Note: the PDK is modified. The flow below ran on ASAP7 with modified .lib files, in which the cells' delays, pin capacitances and power were randomly rescaled. The results are therefore not those of the original ASAP7. The other PDK files (.lef, .gds, wire RC) are unchanged.

--- src/rtl/microondas_pkg.sv ---
// Shared definitions for the microwave cook-cycle controller.
package microondas_pkg;

    localparam int CNT_W = 8;

    typedef enum logic [2:0] {
        IDLE  = 3'd0,
        COOK  = 3'd1,
        PAUSE = 3'd2,
        DONE  = 3'd3
    } state_t;

endpackage

--- src/rtl/microondas_tick.sv ---
// One-second tick prescaler: counts 0..TICK_DIV-1 while enabled, pulses tick at terminal count.
module microondas_tick #(
    parameter int TICK_DIV = 50_000_000
) (
    input  logic clk,
    input  logic rst_n,
    input  logic en,
    input  logic clr,
    output logic tick
);

    localparam int PW = (TICK_DIV > 1) ? $clog2(TICK_DIV) : 1;
    localparam logic [PW-1:0] TERM = PW'(TICK_DIV - 1);

    logic [PW-1:0] cnt_reg;

    always_ff @(posedge clk or negedge rst_n) begin
        if (!rst_n) begin
            cnt_reg <= '0;
        end else if (clr) begin
            cnt_reg <= '0;
        end else if (en) begin
            cnt_reg <= (cnt_reg == TERM) ? '0 : cnt_reg + 1'b1;
        end
    end

    // Not gated by clr: clr is derived from the next state, which itself depends on tick.
    assign tick = en && (cnt_reg == TERM);

endmodule

--- src/rtl/microondas_ctrl.sv ---
// Microwave cook-cycle controller: countdown, magnetron/lamp/beeper drive, start/stop and door interlock.
module microondas_ctrl
    import microondas_pkg::*;
#(
    parameter int TICK_DIV   = 50_000_000,
    parameter int MAX_COUNT  = 21,
    parameter int BEEP_TICKS = 3
) (
    input  logic             clk,
    input  logic             rst_n,
    input  logic [CNT_W-1:0] count,
    input  logic             start_btn,
    input  logic             stop_btn,
    input  logic             door_open,
    output logic             magnetron,
    output logic             lamp,
    output logic             beep,
    output logic [CNT_W-1:0] remaining,
    output logic [2:0]       state_o,
    output logic             done
);

    localparam int BW = (BEEP_TICKS > 1) ? $clog2(BEEP_TICKS) : 1;
    localparam logic [BW-1:0] BEEP_LAST = BW'(BEEP_TICKS - 1);
    localparam logic [CNT_W-1:0] SP_MAX = CNT_W'(MAX_COUNT);

    logic [1:0] start_sync, stop_sync, door_sync;
    logic       start_prev, stop_prev;
    logic       start_e, stop_e, door_s;

    always_ff @(posedge clk or negedge rst_n) begin
        if (!rst_n) begin
            start_sync <= '0;
            stop_sync  <= '0;
            door_sync  <= '0;
            start_prev <= 1'b0;
            stop_prev  <= 1'b0;
        end else begin
            start_sync <= {start_sync[0], start_btn};
            stop_sync  <= {stop_sync[0], stop_btn};
            door_sync  <= {door_sync[0], door_open};
            start_prev <= start_sync[1];
            stop_prev  <= stop_sync[1];
        end
    end

    assign start_e = start_sync[1] & ~start_prev;
    assign stop_e  = stop_sync[1] & ~stop_prev;
    assign door_s  = door_sync[1];

    logic [CNT_W-1:0] sp;
    assign sp = (count > SP_MAX) ? SP_MAX : count;

    state_t           state_reg, state_next;
    logic [CNT_W-1:0] rem_next;
    logic [BW-1:0]    beep_cnt_reg, beep_cnt_next;
    logic             tick, tick_en, tick_clr;

    assign tick_en  = (state_reg == COOK) || (state_reg == DONE);
    assign tick_clr = ((state_next == COOK) && (state_reg != COOK)) ||
                      ((state_next == DONE) && (state_reg != DONE));

    microondas_tick #(.TICK_DIV(TICK_DIV)) u_tick (
        .clk   (clk),
        .rst_n (rst_n),
        .en    (tick_en),
        .clr   (tick_clr),
        .tick  (tick)
    );

    always_comb begin
        state_next    = state_reg;
        rem_next      = remaining;
        beep_cnt_next = beep_cnt_reg;
        case (state_reg)
            IDLE: begin
                rem_next = sp;
                if (start_e && !stop_e && !door_s && (sp != '0)) begin
                    state_next = COOK;
                end
            end
            COOK: begin
                if (door_s || stop_e) begin
                    state_next = PAUSE;
                end else if (tick && (remaining != '0)) begin
                    if (remaining == CNT_W'(1)) begin
                        state_next    = DONE;
                        rem_next      = '0;
                        beep_cnt_next = '0;
                    end else begin
                        rem_next = remaining - 1'b1;
                    end
                end
            end
            PAUSE: begin
                if (stop_e) begin
                    state_next = IDLE;
                    rem_next   = sp;
                end else if (start_e && !door_s) begin
                    state_next = COOK;
                end
            end
            DONE: begin
                if (door_s || stop_e) begin
                    state_next = IDLE;
                    rem_next   = sp;
                end else if (tick) begin
                    if (beep_cnt_reg == BEEP_LAST) begin
                        state_next = IDLE;
                        rem_next   = sp;
                    end else begin
                        beep_cnt_next = beep_cnt_reg + 1'b1;
                    end
                end
            end
            default: begin
                state_next = IDLE;
                rem_next   = sp;
            end
        endcase
    end

    // Outputs are registered from the next state so they change on the same edge as the state.
    always_ff @(posedge clk or negedge rst_n) begin
        if (!rst_n) begin
            state_reg    <= IDLE;
            remaining    <= '0;
            beep_cnt_reg <= '0;
            magnetron    <= 1'b0;
            lamp         <= 1'b0;
            beep         <= 1'b0;
            done         <= 1'b0;
        end else begin
            state_reg    <= state_next;
            remaining    <= rem_next;
            beep_cnt_reg <= beep_cnt_next;
            magnetron    <= (state_next == COOK);
            lamp         <= (state_next == COOK) || door_s;
            beep         <= (state_next == DONE);
            done         <= (state_reg == COOK) && (state_next == DONE);
        end
    end

    assign state_o = state_reg;

endmodule

--- config.mk ---
export PLATFORM = asap7
export DESIGN_NAME = microondas_ctrl
export DESIGN_NICKNAME = d
export VERILOG_FILES = /design/src/rtl/microondas_pkg.sv /design/src/rtl/microondas_tick.sv /design/src/rtl/microondas_ctrl.sv
export SDC_FILE = /design/constraint.sdc
export NUM_CORES = 1
export LEC_CHECK = 0
export BUFFER_PORTS_ARGS = -buffer_cell BUFx4_ASAP7_75t_R
export CAP_MARGIN = 5
export CORE_AREA = 1 1 10.3 10.5
export CORNER = TC
export DETAILED_ROUTE_END_ITERATION = 16
export DIE_AREA = 0 0 11.3 11.5
export PLACE_DENSITY = 0.7
export SYNTH_ARGS = -nofsm -noshare
export SYNTH_HDL_FRONTEND = slang
export SYNTH_HIERARCHICAL = 1
export SYNTH_MINIMUM_KEEP_SIZE = 0
export SYNTH_SLANG_ARGS = --single-unit
export TC_NLDM_LIB_FILES = /design/modified/asap7sc7p5t_AO_RVT_TT_nldm_211120.lib /design/modified/asap7sc7p5t_INVBUF_RVT_TT_nldm_220122.lib /design/modified/asap7sc7p5t_OA_RVT_TT_nldm_211120.lib /design/modified/asap7sc7p5t_SIMPLE_RVT_TT_nldm_211120.lib /design/modified/asap7sc7p5t_SEQ_RVT_TT_nldm_220123.lib
export TNS_END_PERCENT = 30
--- constraint.sdc ---
# times in ps, capacitances in fF
create_clock -name clk -period 1000 [get_ports clk]
set_input_delay 100 -clock clk [delete_from_list [all_inputs] [get_ports clk]]
set_output_delay 100 -clock clk [all_outputs]
set_load 0.5 [all_outputs]
--- asap7_excerpts/config.mk ---
# Some lines of asap7/config.mk
# The design's config.mk overrides what is set with ?=.
export DONT_USE_CELLS          = *x1p*_ASAP7* *xp*_ASAP7*
export DONT_USE_CELLS          += SDF* ICG*
export PLACE_DENSITY ?= 0.60
export MIN_ROUTING_LAYER       ?= M2
export MIN_CLK_ROUTING_LAYER   ?= M4
export MAX_ROUTING_LAYER       ?= M7
--- asap7_excerpts/tech.lef ---
# Some lines of asap7/lef/asap7_tech_1x_201209.lef
LAYER M2
  TYPE ROUTING ;
  DIRECTION HORIZONTAL ;
  WIDTH 0.018 ;
  PITCH 0.045 0.036 ;
END M2
LAYER M3
  TYPE ROUTING ;
  DIRECTION VERTICAL ;
  PITCH 0.036 ;
  WIDTH 0.018 ;
END M3
LAYER M4
  TYPE ROUTING ;
  DIRECTION HORIZONTAL ;
  PITCH 0.048 ;
  WIDTH 0.024 ;
END M4
LAYER M5
  TYPE ROUTING ;
  DIRECTION VERTICAL ;
  PITCH 0.048 ;
  WIDTH 0.024 ;
END M5
LAYER M6
  TYPE ROUTING ;
  DIRECTION HORIZONTAL ;
  PITCH 0.064 ;
  WIDTH 0.032 ;
END M6
LAYER M7
  TYPE ROUTING ;
  DIRECTION VERTICAL ;
  PITCH 0.064 ;
  WIDTH 0.032 ;
  TYPE ROUTING ;
  DIRECTION VERTICAL ;
END M7
# Some lines of asap7/lef/asap7sc7p5t_28_R_1x_220121a.lef
SITE asap7sc7p5t
  CLASS CORE ;
  SIZE 0.054 BY 0.270 ;
END asap7sc7p5t
--- asap7_excerpts/setRC.tcl ---
# Some lines of asap7/setRC.tcl
# kohm/um and fF/um, for estimates until the routed wires are extracted.
set_layer_rc -layer M2 -resistance 4.62311E-02 -capacitance 1.84542E-01
set_layer_rc -layer M3 -resistance 3.63251E-02 -capacitance 1.53955E-01
set_layer_rc -layer M4 -resistance 2.03083E-02 -capacitance 1.89434E-01
set_layer_rc -layer M5 -resistance 1.93005E-02 -capacitance 1.71593E-01
set_layer_rc -layer M6 -resistance 1.18619E-02 -capacitance 1.76146E-01
set_layer_rc -layer M7 -resistance 1.25311E-02 -capacitance 1.47030E-01
set_wire_rc -signal -resistance 3.23151E-02 -capacitance 1.73323E-01
set_wire_rc -clock -resistance 5.13971E-02 -capacitance 1.44549E-01
--- asap7_excerpts/modified/cells.lib ---
/* modified .lib: these are not the original PDK's values */
/* Excerpt of the modified library that the flow read. Cells: for some kinds of gate, the type with
   the most total area after synthesis of run 1. It also covers part of the worst setup path after
   synthesis of run 1. Some of that path's arcs have their delay table, with only the index points
   near the path's slews and loads. Where several tables fit an arc's edges, the slowest sets its
   delay; tables that set no delay on this path are left out. Further tables are examples, with
   their first few index points only. All files have the units and conditions of the first. Other
   cells, attributes and tables are omitted. */
/* /design/modified/asap7sc7p5t_AO_RVT_TT_nldm_211120.lib (modified) */
library (asap7sc7p5t_AO_RVT_TT_nldm_211120) {
  delay_model : table_lookup;
  capacitive_load_unit (1,ff);
  leakage_power_unit : "1pW";
  time_unit : "1ps";
  voltage_unit : "1V";
  nom_voltage : 0.7;
  lu_table_template (delay_template_7x7_x1) {
    variable_1 : input_net_transition;
    variable_2 : total_output_net_capacitance;
  }
  cell (AO21x1_ASAP7_75t_R) {
    area : 0.08748;
    leakage_power () {
      value : 168.653;
    }
    pin (Y) {
      direction : output;
      function : "(A1 * A2) + (B)";
      max_capacitance : 46.08;
      timing () {
        related_pin : "A1";
        timing_sense : positive_unate;
        timing_type : combinational;
        cell_rise (delay_template_7x7_x1) {
          index_1 ("5, 10, 20");
          index_2 ("0.72, 1.44, 2.88");
          values ( \
            "15.9871, 19.1249, 24.8267", \
            "17.0494, 20.1857, 25.8823", \
            "19.0007, 22.1403, 27.8485" \
          );
        }
      }
    }
    pin (A1) {
      direction : input;
      capacitance : 0.500422;
    }
    pin (A2) {
      direction : input;
      capacitance : 0.513018;
    }
    pin (B) {
      direction : input;
      capacitance : 0.513663;
    }
  }
}
/* /design/modified/asap7sc7p5t_INVBUF_RVT_TT_nldm_220122.lib (modified) */
library (asap7sc7p5t_INVBUF_RVT_TT_nldm_211120) {
  lu_table_template (delay_template_7x7_x1) {
    variable_1 : input_net_transition;
    variable_2 : total_output_net_capacitance;
  }
  cell (BUFx2_ASAP7_75t_R) {
    area : 0.0729;
    leakage_power () {
      value : 174.625;
    }
    pin (Y) {
      direction : output;
      function : "A";
      max_capacitance : 92.16;
      timing () {
        related_pin : "A";
        timing_sense : positive_unate;
        timing_type : combinational;
        cell_fall (delay_template_7x7_x1) {
          index_1 ("10, 20, 40");
          index_2 ("2.88, 5.76");
          values ( \
            "28.3341, 34.7555", \
            "32.7193, 39.0589", \
            "40.7744, 47.221" \
          );
        }
      }
    }
    pin (A) {
      direction : input;
      capacitance : 0.448794;
    }
  }
  cell (INVx1_ASAP7_75t_R) {
    area : 0.04374;
    leakage_power () {
      value : 40.927;
    }
    pin (Y) {
      direction : output;
      function : "!A";
      max_capacitance : 46.08;
      timing () {
        related_pin : "A";
        timing_sense : negative_unate;
        timing_type : combinational;
        cell_fall (delay_template_7x7_x1) {
          index_1 ("20, 40, 80");
          index_2 ("1.44, 2.88");
          values ( \
            "12.9731, 17.8496", \
            "17.2879, 23.8457", \
            "23.0064, 32.2007" \
          );
        }
      }
    }
    pin (A) {
      direction : input;
      capacitance : 0.694319;
    }
  }
}
/* /design/modified/asap7sc7p5t_OA_RVT_TT_nldm_211120.lib (modified) */
library (asap7sc7p5t_OA_RVT_TT_nldm_211120) {
  lu_table_template (delay_template_7x7_x1) {
    variable_1 : input_net_transition;
    variable_2 : total_output_net_capacitance;
  }
  cell (OA211x2_ASAP7_75t_R) {
    area : 0.11664;
    pin (Y) {
      direction : output;
      function : "(A1 * B * C) + (A2 * B * C)";
      max_capacitance : 92.16;
      timing () {
        related_pin : "A2";
        timing_sense : positive_unate;
        timing_type : combinational;
        cell_fall (delay_template_7x7_x1) {
          index_1 ("10, 20");
          index_2 ("1.44, 2.88");
          values ( \
            "49.9882, 56.0053", \
            "54.4061, 60.4165" \
          );
        }
      }
    }
    pin (A1) {
      direction : input;
      capacitance : 0.488092;
    }
    pin (A2) {
      direction : input;
      capacitance : 0.516908;
    }
    pin (B) {
      direction : input;
      capacitance : 0.393812;
    }
    pin (C) {
      direction : input;
      capacitance : 0.404454;
    }
  }
  cell (OAI21x1_ASAP7_75t_R) {
    area : 0.11664;
    leakage_power () {
      value : 173.705;
    }
    pin (Y) {
      direction : output;
      function : "(!A1 * !A2) + (!B)";
      max_capacitance : 46.08;
    }
    pin (A1) {
      direction : input;
      capacitance : 1.1124;
    }
    pin (A2) {
      direction : input;
      capacitance : 0.952497;
    }
    pin (B) {
      direction : input;
      capacitance : 1.25069;
    }
  }
}
/* /design/modified/asap7sc7p5t_SIMPLE_RVT_TT_nldm_211120.lib (modified) */
library (asap7sc7p5t_SIMPLE_RVT_TT_nldm_211120) {
  lu_table_template (delay_template_7x7_x1) {
    variable_1 : input_net_transition;
    variable_2 : total_output_net_capacitance;
  }
  power_lut_template (power_template_7x7_x1) {
    variable_1 : input_transition_time;
    variable_2 : total_output_net_capacitance;
  }
  cell (AND2x2_ASAP7_75t_R) {
    area : 0.08748;
    leakage_power () {
      value : 145.292;
    }
    pin (Y) {
      direction : output;
      function : "(A * B)";
      max_capacitance : 92.16;
    }
    pin (A) {
      direction : input;
      capacitance : 0.512326;
    }
    pin (B) {
      direction : input;
      capacitance : 0.557901;
    }
  }
  cell (AND3x2_ASAP7_75t_R) {
    area : 0.10206;
    pin (Y) {
      direction : output;
      function : "(A * B * C)";
      max_capacitance : 92.16;
      timing () {
        related_pin : "A";
        timing_sense : positive_unate;
        timing_type : combinational;
        cell_fall (delay_template_7x7_x1) {
          index_1 ("20, 40");
          index_2 ("2.88, 5.76, 11.52");
          values ( \
            "25.8146, 31.1387, 41.1465", \
            "31.9851, 37.4899, 47.5421" \
          );
        }
      }
    }
    pin (A) {
      direction : input;
      capacitance : 0.625885;
    }
    pin (B) {
      direction : input;
      capacitance : 0.583853;
    }
    pin (C) {
      direction : input;
      capacitance : 0.619161;
    }
  }
  cell (NAND2x1_ASAP7_75t_R) {
    area : 0.08748;
    leakage_power () {
      value : 89.4108;
    }
    pin (Y) {
      direction : output;
      function : "(!A) + (!B)";
      max_capacitance : 46.08;
      timing () {
        related_pin : "A";
        timing_sense : negative_unate;
        timing_type : combinational;
        cell_rise (delay_template_7x7_x1) {
          index_1 ("5, 10");
          index_2 ("0.72, 1.44");
          values ( \
            "8.82053, 11.3401", \
            "10.2786, 12.8809" \
          );
        }
      }
    }
    pin (A) {
      direction : input;
      capacitance : 1.02979;
    }
    pin (B) {
      direction : input;
      capacitance : 1.02994;
    }
  }
  cell (NOR2x1_ASAP7_75t_R) {
    area : 0.08748;
    leakage_power () {
      value : 81.2422;
    }
    pin (Y) {
      direction : output;
      function : "(!A * !B)";
      max_capacitance : 46.08;
      timing () {
        related_pin : "A";
        timing_sense : negative_unate;
        timing_type : combinational;
        cell_rise (delay_template_7x7_x1) {
          index_1 ("20, 40");
          index_2 ("0.72, 1.44, 2.88, 5.76");
          values ( \
            "16.8464, 20.8708, 28.0146, 42.11", \
            "20.9178, 25.7655, 34.1886, 48.8807" \
          );
        }
      }
    }
    pin (A) {
      direction : input;
      capacitance : 1.1015;
    }
    pin (B) {
      direction : input;
      capacitance : 1.1189;
    }
  }
  cell (OR3x1_ASAP7_75t_R) {
    area : 0.08748;
    leakage_power () {
      value : 113.604;
    }
    pin (Y) {
      direction : output;
      function : "(A) + (B) + (C)";
      max_capacitance : 46.08;
      timing () {
        related_pin : "A";
        timing_sense : positive_unate;
        timing_type : combinational;
        cell_fall (delay_template_7x7_x1) {
          index_1 ("20, 40, 80");
          index_2 ("0.72, 1.44, 2.88, 5.76, 11.52");
          values ( \
            "35.5871, 39.8915, 46.988, 59.359, 82.3368", \
            "42.1537, 46.5554, 53.7287, 66.0662, 89.0824", \
            "51.9556, 56.4619, 63.838, 76.6367, 99.841" \
          );
        }
      }
      internal_power () {
        related_pin : "C";
        rise_power (power_template_7x7_x1) {
          index_1 ("5, 10, 20");
          index_2 ("0.72, 1.44, 2.88");
          values ( \
            "0.0888705, 0.0925888, 0.0957968", \
            "0.0855939, 0.089243, 0.0930332", \
            "0.0821833, 0.0850367, 0.088155" \
          );
        }
      }
    }
    pin (A) {
      direction : input;
      capacitance : 0.668405;
    }
    pin (B) {
      direction : input;
      capacitance : 0.62496;
    }
    pin (C) {
      direction : input;
      capacitance : 0.625283;
    }
  }
  cell (TIEHIx1_ASAP7_75t_R) {
    area : 0.04374;
    leakage_power () {
      value : 0.832991;
    }
    pin (H) {
      direction : output;
      function : "1";
    }
  }
  cell (XOR2x2_ASAP7_75t_R) {
    area : 0.16038;
    leakage_power () {
      value : 248.867;
    }
    pin (Y) {
      direction : output;
      function : "(A * !B) + (!A * B)";
      max_capacitance : 92.16;
      timing () {
        related_pin : "B";
        timing_sense : positive_unate;
        timing_type : combinational;
        when : "!A";
        cell_rise (delay_template_7x7_x1) {
          index_1 ("5, 10, 20");
          index_2 ("1.44, 2.88, 5.76");
          values ( \
            "25.9924, 30.2939, 37.6502", \
            "27.3257, 31.6377, 38.9974", \
            "29.8712, 34.1637, 41.4885" \
          );
        }
      }
      internal_power () {
        related_pin : "B";
        when : "!A";
        rise_power (power_template_7x7_x1) {
          index_1 ("5, 10");
          index_2 ("1.44, 2.88");
          values ( \
            "0.172311, 0.1777", \
            "0.169873, 0.175559" \
          );
        }
      }
    }
    pin (A) {
      direction : input;
      capacitance : 0.73667;
    }
    pin (B) {
      direction : input;
      capacitance : 0.777625;
    }
  }
}
/* /design/modified/asap7sc7p5t_SEQ_RVT_TT_nldm_220123.lib (modified) */
library (asap7sc7p5t_SEQ_RVT_TT_nldm_220123) {
  lu_table_template (delay_template_7x7) {
    variable_1 : input_net_transition;
    variable_2 : total_output_net_capacitance;
  }
  power_lut_template (passive_power_template_7x1) {
    variable_1 : input_transition_time;
  }
  cell (DFFASRHQNx1_ASAP7_75t_R) {
    area : 0.37908;
    leakage_power () {
      value : 389.549;
    }
    pin (QN) {
      direction : output;
      function : "IQN";
      max_capacitance : 46.08;
      timing () {
        related_pin : "CLK";
        timing_sense : non_unate;
        timing_type : rising_edge;
        cell_fall (delay_template_7x7) {
          index_1 ("5, 10");
          index_2 ("0.72, 1.44");
          values ( \
            "77.4281, 86.0368", \
            "79.9611, 88.5897" \
          );
        }
      }
    }
    pin (CLK) {
      direction : input;
      capacitance : 0.467528;
      internal_power () {
        when : "(!D * !RESETN * !SETN * !QN)";
        rise_power (passive_power_template_7x1) {
          index_1 ("5, 10");
          values ( \
            "0.205601, 0.203363" \
          );
        }
      }
    }
    pin (D) {
      direction : input;
      capacitance : 0.567296;
    }
    pin (RESETN) {
      direction : input;
      capacitance : 0.747188;
    }
    pin (SETN) {
      direction : input;
      capacitance : 1.09024;
    }
    ff (IQN,IQNN) {
      clear : "!SETN";
      clocked_on : "CLK";
      next_state : "!D";
      preset : "!RESETN";
    }
  }
}
Results with the modified .lib:
# Yosys cells after proc, flatten, opt, wreduce, memory -nomap -nowiden
# Cells that the tools add are included.
totals:
  register_bits: 51
  latch_bits: 0
  mem_bits_rw: 0
  mem_bits_ro: 0
  in_bits: 13
  out_inout_bits: 15
  wordCells: 91
  memories: 0
classes:
  n_addsub: 3
  multipliers: 0
  div_mod_pow: 0
  n_lt_le_gt_ge: 1
  n_eq_ne: 19
  shifts: 0
  n_mux: 29
  bitwise: 4
  reduce_logical: 22
ops:
  columns: ["op", "count"]
  rows:
  - ["$mux W26", 3]
  - ["$mux W8", 8]
  - ["$mux W3", 9]
  - ["$add A26 B1 Y26 const B", 1]
  - ["$eq A26 B26 Y1 const B", 1]
  - ["$pmux W8 S3", 1]
  - ["$reduce_bool A8 Y1", 2]
  - ["$mux W2", 6]
  - ["$pmux W3 S4", 1]
  - ["$ne A2 B2 Y1 const B", 5]
  - ["$eq A3 B2 Y1 const B", 3]
  - ["$logic_and A1 B1 Y1", 9]
  - ["$eq A8 B1 Y1 const B", 1]
  - ["$gt A8 B5 Y1 const B", 1]
  - ["$sub A8 B1 Y8 const B", 1]
  - ["$reduce_and A7 Y1", 1]
  - ["$eq A3 B1 Y1 const B", 2]
  - ["$ne A3 B1 Y1 const B", 2]
  - ["$ne A3 B2 Y1 const B", 2]
  - ["$reduce_and A5 Y1", 1]
  - ["$logic_or A1 B1 Y1", 4]
  - ["$ne A2 B1 Y1 const B", 2]
  - ["$pmux W2 S2", 1]
  - ["$reduce_bool A2 Y1", 2]
  - ["other kinds (6)", 9]

# Logic depth before layout (Yosys ltp)
# Gate-level depths: netlist of run 1.
depth:
  depth_word: 12
  ltp_mapped: 17
  ltp_nobuf: 14

# By module
# Netlist of run 1, hierarchy kept.
modules_own_cells:
  columns: ["mod", "instances", "cells_per_inst", "area_each_um2", "seq_area_each_um2"]
  rows:
  - ["microondas_tick", 1, 139, 21.258, 9.856]
  - ["microondas_ctrl", 1, 157, 21.039, 9.098]

# Worst setup path before layout of run 1
# OpenSTA, ideal clock, no wires.
synth_timing:
  path_kind: "register to register"
  start: "register u_tick.cnt_reg[13]"
  end: "register u_tick.cnt_reg[23]"
  setup_time_ps: 27.9
  arrival_ps: 659.3
  required_ps: 972.1
  setup_slack_ps: 312.8
  stages_incl_launch_ff: 18
  path_buffers: 4
  synth_period_minus_slack_ps: 687.2
  cell_sequence: "DFFASRHQNx1 > BUFx4f > OR4x1 > NOR2x1 > AND4x2 > INVx1 > OR3x1 > AND3x2 > OR3x1 > BUFx6f > OA211x2 > BUFx2 > NOR2x1 > OR3x1 > BUFx6f > OR3x1 > XOR2x2 > AND2x2"
synth_via:
  elab_chain_len: 10
  elab_cells_between_ends: 18
  cone_classes: "add/sub: 1; eq/ne: 3; mux: 8; reduce/logical: 6"
synth_rtl:
  columns: ["element", "line_no", "rtl"]
  rows:
  - ["start: declaration", "microondas_tick.sv:15", "logic [PW-1:0] cnt_reg;"]
  - ["start signal: assignment", "microondas_tick.sv:23", "cnt_reg <= (cnt_reg == TERM) ? '0 : cnt_reg + 1'b1;"]
  - ["$eq A26 B26 Y1 *", "microondas_tick.sv:28", "assign tick = en && (cnt_reg == TERM);"]
  - ["$logic_and A1 B1 Y1 *", "microondas_tick.sv:28", null]
  - ["net tick", "microondas_ctrl.sv:57", "logic tick, tick_en, tick_clr;"]
  - ["$logic_and A1 B1 Y1", "microondas_ctrl.sv:85", "end else if (tick && (remaining != '0)) begin"]
  - ["$mux W3", "microondas_ctrl.sv:85", null]
  - ["$mux W3", "microondas_ctrl.sv:83", "if (door_s || stop_e) begin"]
  - ["$pmux W3 S4 *", "microondas_ctrl.sv:75", "case (state_reg)"]
  - ["net state_next[1]", "microondas_ctrl.sv:54", "state_t state_reg, state_next;"]
  - ["$eq A3 B1 Y1 / $eq A3 B2 Y1 (equally long branches)", "microondas_ctrl.sv:60, microondas_ctrl.sv:61", null]
  - ["$logic_and A1 B1 Y1 (on tied branches)", "microondas_ctrl.sv:60, microondas_ctrl.sv:61", null]
  - ["$logic_or A1 B1 Y1 *", "microondas_ctrl.sv:60", "assign tick_clr = ((state_next == COOK) && (state_reg != COOK)) ||"]
  - ["net tick_clr", "microondas_ctrl.sv:57", null]
  - ["$mux W26 / $reduce_bool A2 Y1 (equally long branches)", null, null]
# Mark *: on every way through the listed nets, which the timed path passes. The rest lies on a longest branch. The select of a mux whose other input is x is not followed.
# A chain may end at the register's enable or synchronous reset.

# Final worst setup path of run 1
layout_timing:
  start: "register state_reg[0], in the netlist state_o[0]"
  end: "register u_tick.cnt_reg[25]"
layout_via:
  elab_chain_len: 11
  elab_cells_between_ends: 26
  cone_classes: "eq/ne: 7; mux: 11; reduce/logical: 8"
layout_rtl:
  columns: ["element", "line_no", "rtl"]
  rows:
  - ["start: declaration", "microondas_ctrl.sv:54", null]
  - ["start signal: assignment", "microondas_ctrl.sv:134", "state_reg <= state_next;"]
  - ["$eq A3 B1 Y1 / $eq A3 B2 Y1 (equally long branches)", "microondas_ctrl.sv:59", "assign tick_en = (state_reg == COOK) || (state_reg == DONE);"]
  - ["$logic_or A1 B1 Y1 *", "microondas_ctrl.sv:59", null]
  - ["net tick_en", "microondas_ctrl.sv:57", null]
  - ["$logic_and A1 B1 Y1 *", "microondas_tick.sv:28", null]
  - ["net tick", "microondas_ctrl.sv:57", null]
  - ["$logic_and A1 B1 Y1", "microondas_ctrl.sv:85", null]
  - ["$mux W3", "microondas_ctrl.sv:85", null]
  - ["$mux W3", "microondas_ctrl.sv:83", null]
  - ["$pmux W3 S4 *", "microondas_ctrl.sv:75", null]
  - ["$eq A3 B1 Y1 / $eq A3 B2 Y1 (equally long branches)", "microondas_ctrl.sv:60, microondas_ctrl.sv:61", null]
  - ["$logic_and A1 B1 Y1 (on tied branches)", "microondas_ctrl.sv:60, microondas_ctrl.sv:61", null]
  - ["$logic_or A1 B1 Y1 *", "microondas_ctrl.sv:60", null]
  - ["net tick_clr", "microondas_ctrl.sv:57", null]
  - ["$mux W26 / $reduce_bool A2 Y1 (equally long branches)", null, null]
# Mark *: on every way through the listed nets, which the timed path passes. The rest lies on a longest branch.

# The excerpt's cells in the synthesized netlist of run 1
synth_cells_by_type:
  columns: ["cell_type", "count", "total_area_um2"]
  rows:
  - ["DFFASRHQNx1", 50, 18.954]
  - ["OR3x1", 23, 2.012]
  - ["XOR2x2", 11, 1.764]
  - ["AND2x2", 18, 1.575]
  - ["NAND2x1", 17, 1.487]
  - ["INVx1", 32, 1.400]
  - ["BUFx2", 13, 0.948]
  - ["AO21x1", 10, 0.875]
  - ["NOR2x1", 9, 0.787]
  - ["OAI21x1", 6, 0.700]
  - ["OA211x2", 2, 0.233]
  - ["AND3x2", 1, 0.102]
  - ["TIEHIx1", 2, 0.087]
  - ["types not in the excerpt (27)", 102, 11.372]
  - ["total", 296, 42.297]

# Cell delays on the worst setup path before layout of run 1
# OpenSTA, ideal clock, no wires.
synth_path_start:
  path_kind: "register to register"
  launch_clk_at_ps: 0.0
synth_path_arcs:
  columns: ["cell_type", "arc", "edge_in_out", "in_slew_ps", "output_load_fF", "cell_delay_ps"]
  rows:
  - ["DFFASRHQNx1", "CLK -> QN", "rise -> fall", 0.0, 0.84, 76.4]
  - ["BUFx4f", "A -> Y", "fall -> fall", 33.0, 4.50, 35.1]
  - ["OR4x1", "B -> Y", "fall -> fall", 15.8, 2.84, 56.5]
  - ["NOR2x1", "A -> Y", "fall -> rise", 35.3, 0.60, 19.2]
  - ["AND4x2", "D -> Y", "rise -> rise", 21.1, 4.59, 50.2]
  - ["INVx1", "A -> Y", "rise -> fall", 32.3, 2.20, 18.7]
  - ["OR3x1", "A -> Y", "fall -> fall", 21.3, 3.04, 48.1]
  - ["AND3x2", "A -> Y", "fall -> fall", 33.5, 5.10, 34.2]
  - ["OR3x1", "A -> Y", "fall -> fall", 22.3, 1.01, 38.1]
  - ["BUFx6f", "A -> Y", "fall -> fall", 16.8, 4.35, 25.9]
  - ["OA211x2", "A2 -> Y", "fall -> fall", 11.9, 0.45, 46.7]
  - ["BUFx2", "A -> Y", "fall -> fall", 18.5, 5.10, 37.0]
  - ["NOR2x1", "A -> Y", "fall -> rise", 26.3, 4.01, 35.6]
  - ["OR3x1", "A -> Y", "rise -> rise", 51.2, 2.22, 35.2]
  - ["BUFx6f", "A -> Y", "rise -> rise", 27.8, 7.03, 30.5]
  - ["OR3x1", "B -> Y", "rise -> rise", 18.3, 1.36, 25.0]
  - ["XOR2x2", "B -> Y", "rise -> rise", 18.6, 0.56, 26.9]
  - ["AND2x2", "B -> Y", "rise -> rise", 10.5, 0.57, 20.0]
synth_path_end:
  arrival_ps: 659.3
  required_ps: 972.1
  setup_slack_ps: 312.8

Results with the modified .lib:
==> impl_metrics.json, run 1 <==
{
  "grt_usage": 0.0722,
  "synth-simple-area-share": 0.295,
  "ys_ff_latch": 50,
  "wl_um": 744,
  "holdPathEnd": "stop_sync[0]",
  "start_kind": "register",
  "cts_setup_buffers": 0,
  "fin_skew_ps": 8.10,
  "htree_levels": 2,
  "worst_pin_slew_ps": 156,
  "nets": 370,
  "p_leak_uw": 0.0399,
  "synth_comb_area_leader": "simple AND/OR/NAND/NOR gates",
  "grt_max_degree": 51,
  "synth_compound_area_frac": 0.111,
  "clockBufferDepth": 2,
  "cp_slowest_stage_delay_ps": 151,
  "min_path_type": "in2reg",
  "routed_via_density": 6.98,
  "routedWlPerCell_um": 1.75,
  "finish.utilization": 0.564,
  "die_w_um": 11.3,
  "die_h_um": 11.5,
  "synth_xor_area_frac": 0.0579,
  "fin_setup_tns_ps": 0,
  "timing.slew.headroom": 0.511,
  "design_area_sq_um": 47.8,
  "critical_path_arrival_ps": 836,
  "dr.pass1.iters": 3,
  "vias": 2973,
  "fmax_mhz": 1270,
  "cpMostUsedCell": "OR3x1",
  "crit_slowest_cell": "DFFASRHQNx1",
  "outcome": "completed",
  "synth_top_area_frac": 0.448,
  "dieArea_sq_um": 130,
  "place_congestion": 0.569,
  "busiest_layer": "M2",
  "cellPowerDensity_nw_per_um2": 2050,
  "placed_area_sq_um": 47.1,
  "cap_violations": 0,
  "clk_pin_slew_ps": 55,
  "path_buf_inv": 2,
  "cp_max_fo": 12,
  "gr-usage-m3": 0.130,
  "drtIter0Drc": 128,
  "hold_violations": 0,
  "reg2reg_from": "state_o[0]",
  "area_growth_pct": 13.0,
  "hold_buffers": 0,
  "final_antenna_net_count": 0,
  "timing.rr.end": "u_tick/cnt_reg[25]",
  "ioPinCount": 28,
  "post_cts_resize_count": 0,
  "vdd_drop_max_mv": 0.780,
  "finalMaxSlewViolations": 0,
  "antenna_cells": 0,
  "rows": 34,
  "yosys_warnings": 33,
  "drc": 0,
  "grt.overflow.total": 0,
  "crit_type": "reg2reg",
  "syn_avg_cell_area_sq_um": 0.143,
  "drive_gt1_frac": 0.232,
  "synth_top_cell_by_area": "DFFASRHQNx1",
  "post-route-min-period_ps": 785,
  "min_period_over_period": 0.785,
  "worstPathRequired_ps": 1051,
  "clock_latency_ps": 71,
  "grt_pass1_vias": 2566,
  "yosysUniqueCellTypes": 40,
  "r2r_cells": 13,
  "largest_register_ffs": 26,
  "rsz0062_at_grt": "false",
  "grt_pass1_wl_mm": 1.24,
  "finalSetupViolCount": 0,
  "numCtsBuffers": 5,
  "synth_cells": 296,
  "hold_depth": 1,
  "min_from": "stop_btn",
  "numPortBuffers": 26,
  "cpLargestDelayFamily": "simple AND/OR/NAND/NOR gates",
  "ys_seq_area_frac": 0.448,
  "grt_use_m4": 0.0186,
  "clockRootBuffer": "BUFx2",
  "power_uw": 97.9,
  "synthAdderAreaFrac": 0,
  "reg2reg_slack_ps": 215,
  "syn_area_sq_um": 42.3,
  "fin_hold_ws_ps": 21.4,
  "start_util": 0.499,
  "coreArea_sq_um": 84.8,
  "ys_top_cells_by_area": "DFFASRHQNx1, OR3x1, XOR2x2",
  "end_kind": "register",
  "cts_tree": "done",
  "dp_hpwl_um": 545,
  "cts.sink_count": 50,
  "cp_cell_sequence": "INVx1 -> AND5x1 -> AND4x2 -> INVx1 -> OR3x1 -> AND3x2 -> OR3x1 -> OA211x2 -> NOR2x1 -> OR3x1 -> OR4x1 -> XNOR2x1 -> AND2x2",
  "grt_use_m2": 0.192
}
-- cells in the mapped netlist, drive strengths merged --
cell type	n
DFFASRHQN	50
INV	35
OR3	23
BUF	20
AND2	19
AND3	18
NAND2	17
OR4	17
XOR2	11
AND4	10
AO21	10
NOR2	9
OR5	8
AO32	6
AOI21	6
OA21	6
OAI21	6
AND5	5
XNOR2	4
OR2	3
NAND3	2
OA211	2
OA22	2
TIEHI	2
AO221	1
AO22	1
AOI22	1
OAI22	1
TIELO	1
-- routing by layer --
layer	routed length (um)	part of all wire	vias to the layer above
M6	0	0	0
M1	-	-	1094
M5	20	0.027	0
M7	0	0	-
M3	348	0.47	176
M4	59	0.079	25
M2	316	0.42	1678
-- cells by family (layout without fill, tap and decap cells) --
logic type	after synthesis	in the layout
buffers and inverters	55	69
XOR/XNOR	15	15
other	3	51
AND/OR/NAND/NOR	131	131
AO/OA/AOI/OAI	42	42
flip-flops	50	50
-- cells in the final DEF, fill, tap and decap left out, types with 2 or more instances in the layout --
cell         count
DFFASRHQNx1     50
TIEHIx1         50
INVx1           32
BUFx4           26
OR3x1           23
AND2x2          18
NAND2x1         17
OR4x1           17
AND3x1          17
XOR2x2          11
AO21x1          10
NOR2x1           9
AND4x1           9
OR5x1            8
OA21x2           6
AO32x1           6
OAI21x1          6
AOI21x1          6
AND5x1           5
BUFx2            5
OR2x2            3
XNOR2x1          3
INVx2            2
OA211x2          2
NAND3x1          2
OA22x2           2
-- worst max path at each step --
stage / startpoint / endpoint / slack, ps / cells after the start
3_3_place_gp: state_o[0] / u_tick/cnt_reg[15] / 243 / 13
5_1_grt: state_o[0] / u_tick/cnt_reg[15] / 190 / 13
4_1_cts: state_o[0] / u_tick/cnt_reg[25] / 218 / 13
2_1_floorplan: u_tick/cnt_reg[13] / u_tick/cnt_reg[23] / 313 / 17
6_report: state_o[0] / u_tick/cnt_reg[25] / 215 / 13
3_5_place_dp: state_o[0] / u_tick/cnt_reg[10] / 230 / 13
-- power breakdown --
group / switching [uW] / total [uW] / internal, uW
clock: 18.9 / 28.0 / 9.06
sequential: 7.53 / 41.9 / 34.3
combinational: 15.4 / 28.1 / 12.6
-- layout make-up --
cell class	instances	area, sq um
Clock buffer	6	0.510
Clock inverter	2	0.146
Tap cell	68	1.98
Sequential cell	50	19.0
Fill cell	473	37.0
Multi-Input combinational cell	188	19.6
Timing Repair Buffer	26	2.65
Inverter	35	1.71
Tie cell	51	2.23
-- worst reg2reg max path, stage by stage, from the launching register on --
cell and delay (ps):
DFFASRHQNx1 151, INVx1 47, AND5x1 50, AND4x2 52
INVx1 22, OR3x1 52, AND3x2 38, OR3x1 58
OA211x2 84, NOR2x1 45, OR3x1 73, OR4x1 45
XNOR2x1 26, AND2x2 23
-- metrics by stage --
step	setup WS, ps	cells
after detailed placement	230	418
final	215	426
after floorplan	313	344
after global placement	243	418
after global routing	190	426
after CTS	218	426
Power figures use the tool's default switching activity.
==> inputs of run 2 (changes only) <==
PLACE_DENSITY = 0.72   (was 0.7)
clock period = 690 ps   (was 1000 ps; I/O delays follow)
Results with the modified .lib:
==> run 2 against run 1 <==
Effect of this change: die area unchanged; total power grew 66%; clock power increased by 83%; critical path type unchanged; critical endpoint is now u_tick/cnt_reg[15].
==> impl_metrics.json, run 2 (synthesis gave the netlist of run 1 again) <==
{
  "grt.overflow.total": 0,
  "htree_levels": 2,
  "drtIter0Drc": 76,
  "clk_pin_slew_ps": 57,
  "grt_pass1_vias": 2755,
  "fillerInstances": 472,
  "outcome": "completed",
  "cp_slowest_stage_delay_ps": 113,
  "finalSetupViolCount": 0,
  "critical_path_arrival_ps": 728,
  "wl_um": 780,
  "cts.sink_count": 50,
  "dr.pass1.iters": 4,
  "finish.utilization": 0.602,
  "vdd_drop_max_mv": 1.26,
  "post-route-min-period_ps": 671,
  "cellPowerDensity_nw_per_um2": 3180,
  "drc": 0,
  "fmax_mhz": 1490,
  "worst_slack_ps": 19.0,
  "min_path_type": "in2async",
  "path_buf_inv": 1,
  "coreArea_sq_um": 84.8,
  "final_antenna_net_count": 0,
  "start_util": 0.499,
  "vias": 3120,
  "rsz0062_at_grt": "false",
  "rows": 34,
  "crit_type": "reg2reg",
  "place_congestion": 0.572,
  "routed_via_density": 6.78,
  "worst_pin_slew_ps": 144,
  "die_h_um": 11.5,
  "grt_pass1_wl_mm": 1.29,
  "antenna_cells": 0,
  "cts_tree": "done",
  "largest_register_ffs": 26,
  "drive_gt1_frac": 0.304,
  "worstPathRequired_ps": 747,
  "numPortBuffers": 26,
  "fin_setup_tns_ps": 0,
  "p_leak_uw": 0.0484,
  "start_kind": "register",
  "end_kind": "register",
  "routedWlPerCell_um": 1.70,
  "finalMaxSlewViolations": 0,
  "dp_hpwl_um": 584,
  "die_w_um": 11.3,
  "min_period_over_period": 0.973,
  "grt_max_degree": 51,
  "cpMostUsedCell": "OR4x1",
  "cp_cell_sequence": "OR4x1 -> NOR2x1 -> AND4x2 -> INVx1 -> OR3x1 -> AND3x1 -> OAI21x1 -> OA211x2 -> NOR2x2 -> OR3x2 -> OR4x1 -> XOR2x2 -> AND2x2",
  "cap_violations": 0,
  "timing.slew.headroom": 0.551,
  "detailedPlace.worstSlack_ps": -2.55,
  "hold_violations": 0,
  "ioPinCount": 28,
  "dieArea_sq_um": 130,
  "clock_latency_ps": 71,
  "numCtsBuffers": 5,
  "cpLargestDelayFamily": "simple AND/OR/NAND/NOR gates",
  "cp_max_fo": 11,
  "nets": 404,
  "crit_slowest_cell": "DFFASRHQNx1",
  "final_cell_mix": "DFFASRHQNx1, TIEHIx1, INVx1",
  "grt_usage": 0.0759,
  "clockBufferDepth": 2,
  "fin_skew_ps": 9.64,
  "area_growth_pct": 20.6,
  "clockRootBuffer": "BUFx2"
}
run 2: cell types whose count changed in the layout (fill, tap and decap cells not counted), sizes merged:
cell / change
INV: -2
BUF: +36
run 2: where the power goes:
group	leakage (uW)	internal, uW	switching (uW)
registers	0.0103	49.7	6.39
logic	0.0367	26.2	28.5
clock network	0.00140	24.7	26.4
total	0.0484	101	61.3
run 2: routing by layer:
metal	vias up	wire length, um	GRT usage
M7	-	0	0
M1	1162	-	-
M3	187	377	0.145
M2	1745	298	0.192
M5	0	22	0.0174
M6	0	0	0
M4	26	81	0.0205
run 2: area by class of cell:
type	instances	area, sq um	area share
multi-input cells	188	19.7	0.386
flip-flops and latches	50	19.0	0.372
repair buffers	60	5.58	0.109
tie cells	51	2.23	0.0437
well taps	68	1.98	0.0389
inverters	35	1.71	0.0334
clock buffers	8	0.889	0.0174
run 2: worst paths after layout:
kind | slack [ps] | end | from | cells past startpoint
worst max-delay path | 19 | u_tick/cnt_reg[15] | u_tick/cnt_reg[15] | 13
worst min-delay path | 3 | u_tick/cnt_reg[5] | rst_n | 1
worst max register to register | 19 | u_tick/cnt_reg[15] | u_tick/cnt_reg[15] | 13
worst min register to register | 63 | door_sync[1] | door_sync[0] | 1
max in group asynchronous | 644 | beep_cnt_reg[1] | rst_n | 1
min in group clk | 14 | door_sync[0] | door_open | 2
run 2: timing repair:
| action | 4_1_cts | 5_1_grt |
|---|---|---|
| setup endpoints to repair | 4 | 5 |
| gates resized for setup | 1 | 1 |
| hold endpoints to repair | 3 | 0 |
| hold buffers | 3 | 0 |
| setup buffers | 0 | 7 |
| pin swaps | 0 | 1 |
run 2: metrics by stage:
step / cell area (sq um) / instances / total power, uW / hold WS, ps
2_1_floorplan: 44.4 / 344 / 95.7 / 37.7
3_3_place_gp: 49.2 / 442 / 109 / 67.5
3_5_place_dp: 49.2 / 442 / 109 / 68.6
4_1_cts: 50.3 / 453 / 159 / 2.73
5_1_grt: 51.0 / 460 / 168 / 0.339
6_report: 51.0 / 460 / 162 / 2.61
==> inputs of run 3 (changes only) <==
ABC_AREA = 1   (was not set)
CORE_AREA = 1 1 12.1 12.3   (was 1 1 10.3 10.5)
CTS_BUF_LIST = BUFx4_ASAP7_75t_R   (was not set)
DIE_AREA = 0 0 13.1 13.3   (was 0 0 11.3 11.5)
PLACE_DENSITY = 0.66   (was 0.72)
Results with the modified .lib:
==> run 3 against run 2 <==
Effect of this change: critical path depth is 5 higher; count of clock-buffer cells in the layout is 3 lower; clock power is 4.7% lower; largest cell class unchanged; first-iteration DRC count is 30% lower; largest power group is now combinational cells; critical endpoint is now u_tick/cnt_reg[8]; synthesized cell count is 45% higher.
==> impl_metrics.json, run 3 <==
{
  "seq_power_share": 0.306,
  "fin_setup_tns_ps": 0,
  "drive_gt1_frac": 0.185,
  "fin_skew_ps": 6.83,
  "min_path_type": "in2reg",
  "vias": 3416,
  "grt_pass1_vias": 3326,
  "cp_max_fo": 10,
  "cap_violations": 0,
  "post_cts_resize_count": 0,
  "dr.pass1.iters": 3,
  "combPwrFrac": 0.498,
  "place_congestion": 0.528,
  "synthFlopType": "DFFASRHQNx1",
  "grt_pass1_wl_mm": 1.52,
  "routed_via_density": 5.84,
  "reg2reg_slack_ps": 101,
  "reg2reg_from": "state_o[0]",
  "crit_slowest_cell": "DFFASRHQNx1",
  "mostFrequentLayoutCell": "INVx1",
  "syn_avg_cell_area_sq_um": 0.126,
  "cts_setup_buffers": 0,
  "min_period_over_period": 0.854,
  "yosys_warnings": 33,
  "die_h_um": 13.3,
  "hold_violations": 0,
  "worst_pin_slew_ps": 150,
  "ys_top_cells_by_area": "DFFASRHQNx1, NAND2x1, NAND3x1",
  "grt_usage": 0.0669,
  "r2r_cells": 18,
  "synth_cells": 428,
  "area_growth_pct": 12.8,
  "end_kind": "register",
  "clockRootBuffer": "BUFx4",
  "ys_ff_latch": 50,
  "antenna_cells": 0,
  "die_w_um": 13.1,
  "htree_levels": 2,
  "worstPathRequired_ps": 743,
  "timing.rr.end": "u_tick/cnt_reg[8]",
  "coreArea_sq_um": 123,
  "detailedPlace.worstSlack_ps": 111,
  "cts.sink_count": 50,
  "holdPathEnd": "door_sync[0]",
  "fmax_mhz": 1700,
  "p_clk_frac": 0.196,
  "cpLargestDelayFamily": "simple AND/OR/NAND/NOR gates",
  "synth_most_common_cell": "INVx1",
  "final_cell_mix": "INVx1, NAND2x1, DFFASRHQNx1, TIEHIx1, NAND3x1",
  "wl_um": 898,
  "path_buf_inv": 6,
  "hold_depth": 2,
  "outcome": "completed",
  "crit_type": "reg2reg",
  "fillerInstances": 670,
  "hold_buffers": 3,
  "clk_pin_slew_ps": 40,
  "p_sw_uw": 131,
  "switching_share": 0.527,
  "cts_tree": "done",
  "drtIter0Drc": 53,
  "p_leak_uw": 0.0464,
  "cp_num_cells": 18,
  "cellPowerDensity_nw_per_um2": 4090,
  "yosysUniqueCellTypes": 38,
  "largest_register_ffs": 26,
  "cp_cell_sequence": "INVx1 -> NAND3x1 -> INVx1 -> NAND3x1 -> NOR2x1 -> NAND3x1 -> NAND3x1 -> NAND3x1 -> INVx1 -> NAND2x1 -> NAND3x1 -> NAND2x1 -> INVx2 -> NAND2x2 -> AND4x1 -> INVx1 -> AO21x1 -> INVx1",
  "timing.slew.headroom": 0.532,
  "final_antenna_net_count": 0,
  "critical_path_arrival_ps": 643,
  "synth_commonest_cells": "INVx1, NAND2x1, DFFASRHQNx1",
  "routedWlPerCell_um": 1.54,
  "ys_seq_area_frac": 0.352,
  "post-route-min-period_ps": 589,
  "rows": 41,
  "ioPinCount": 28,
  "worst_slack_ps": 101,
  "syn_area_sq_um": 53.9,
  "intPower_uw": 117,
  "drc": 0,
  "grt.overflow.total": 0,
  "min_from": "door_open",
  "nets": 515,
  "numCtsBuffers": 5,
  "dieArea_sq_um": 174,
  "cp_slowest_stage_delay_ps": 129,
  "start_kind": "register",
  "clock_latency_ps": 76,
  "vdd_drop_max_mv": 3.22,
  "clockBufferDepth": 2,
  "synth-async-reset-ratio": 1.00,
  "finalMaxSlewViolations": 0,
  "grt_max_degree": 51,
  "rsz0062_at_grt": "false",
  "synth_top_area_frac": 0.352,
  "dp_hpwl_um": 712,
  "start_util": 0.440,
  "synth_top_cell_by_area": "DFFASRHQNx1",
  "cpMostUsedCell": "NAND3x1",
  "finalSetupViolCount": 0,
  "numPortBuffers": 26
}
-- run 3: changes by cell type after synthesis, sizes merged, moves of 8 or more --
cell | previous run | this run
NAND2 | 17 | 94
AND3 | 18 | 8
NOR2 | 9 | 34
OR3 | 23 | 3
INV | 35 | 107
OR5 | 8 | 0
NAND3 | 2 | 37
AOI21 | 6 | 26
OR4 | 17 | 1
BUF | 20 | 12
-- run 3: worst max path at each step --
| stage | from | to | slack (ps) |
|---|---|---|---|
| after global routing | state_o[0] | u_tick/cnt_reg[10] | 72 |
| after floorplan | state_o[0] | u_tick/cnt_reg[10] | 137 |
| after CTS | state_o[0] | u_tick/cnt_reg[8] | 102 |
| after detailed placement | state_o[0] | u_tick/cnt_reg[10] | 111 |
| after global placement | state_o[0] | u_tick/cnt_reg[10] | 120 |
| final | state_o[0] | u_tick/cnt_reg[8] | 101 |
-- run 3: per-layer routing --
metal	up-vias	GRT usage	wire (um)
M4	18	0.0215	59
M6	0	0	0
M7	-	0	0
M5	0	0.0133	14
M3	115	0.141	477
M1	1373	-	-
M2	1910	0.150	347
-- run 3: kinds of logic after synthesis --
family / synth area share
XOR/XNOR: 0.0122
AO/OA/AOI/OAI: 0.110
other: 0.00243
AND/OR/NAND/NOR: 0.398
flip-flops: 0.352
buffers and inverters: 0.125
-- run 3: worst register-to-register path, stage delays in order (launching register included) --
cell         delay, ps
DFFASRHQNx1        129
INVx1               46
NAND3x1             27
INVx1               14
NAND3x1             19
NOR2x1              25
NAND3x1             20
NAND3x1             20
NAND3x1             17
INVx1               11
NAND2x1             26
NAND3x1             18
NAND2x1             19
INVx2               22
NAND2x2             33
AND4x1              73
INVx1               17
AO21x1              23
INVx1                9
-- run 3: power groups by stage --
stage / clock network [uW] / registers [uW] / logic, uW
2_1_floorplan: 0 / 74.1 / 111
3_3_place_gp: 0 / 77.7 / 124
3_5_place_dp: 0 / 77.8 / 124
4_1_cts: 50.3 / 76.1 / 125
5_1_grt: 52.5 / 77.1 / 132
6_report: 48.7 / 76.0 / 124
-- run 3: cell type report --
| class | instances | area [sq um] | area share |
|---|---|---|---|
| Tap cell | 82 | 2.39 | 0.0393 |
| Inverter | 107 | 5.10 | 0.0839 |
| Multi-Input combinational cell | 256 | 28.1 | 0.462 |
| Tie cell | 51 | 2.23 | 0.0367 |
| Sequential cell | 50 | 19.0 | 0.312 |
| Clock buffer | 5 | 0.510 | 0.00839 |
| Timing Repair Buffer | 31 | 3.03 | 0.0499 |
| Clock inverter | 3 | 0.510 | 0.00839 |
-- run 3: stage by stage --
step	std cells	util	area [sq um]	hold WS (ps)	total power, uW
after CTS	584	0.496	60.7	1.21	251
after global routing	585	0.496	60.8	3.00	261
after detailed placement	573	0.485	59.5	67.6	202
after floorplan	476	-	56.0	37.7	185
final	585	0.496	60.8	8.55	248
after global placement	573	0.485	59.5	67.3	202
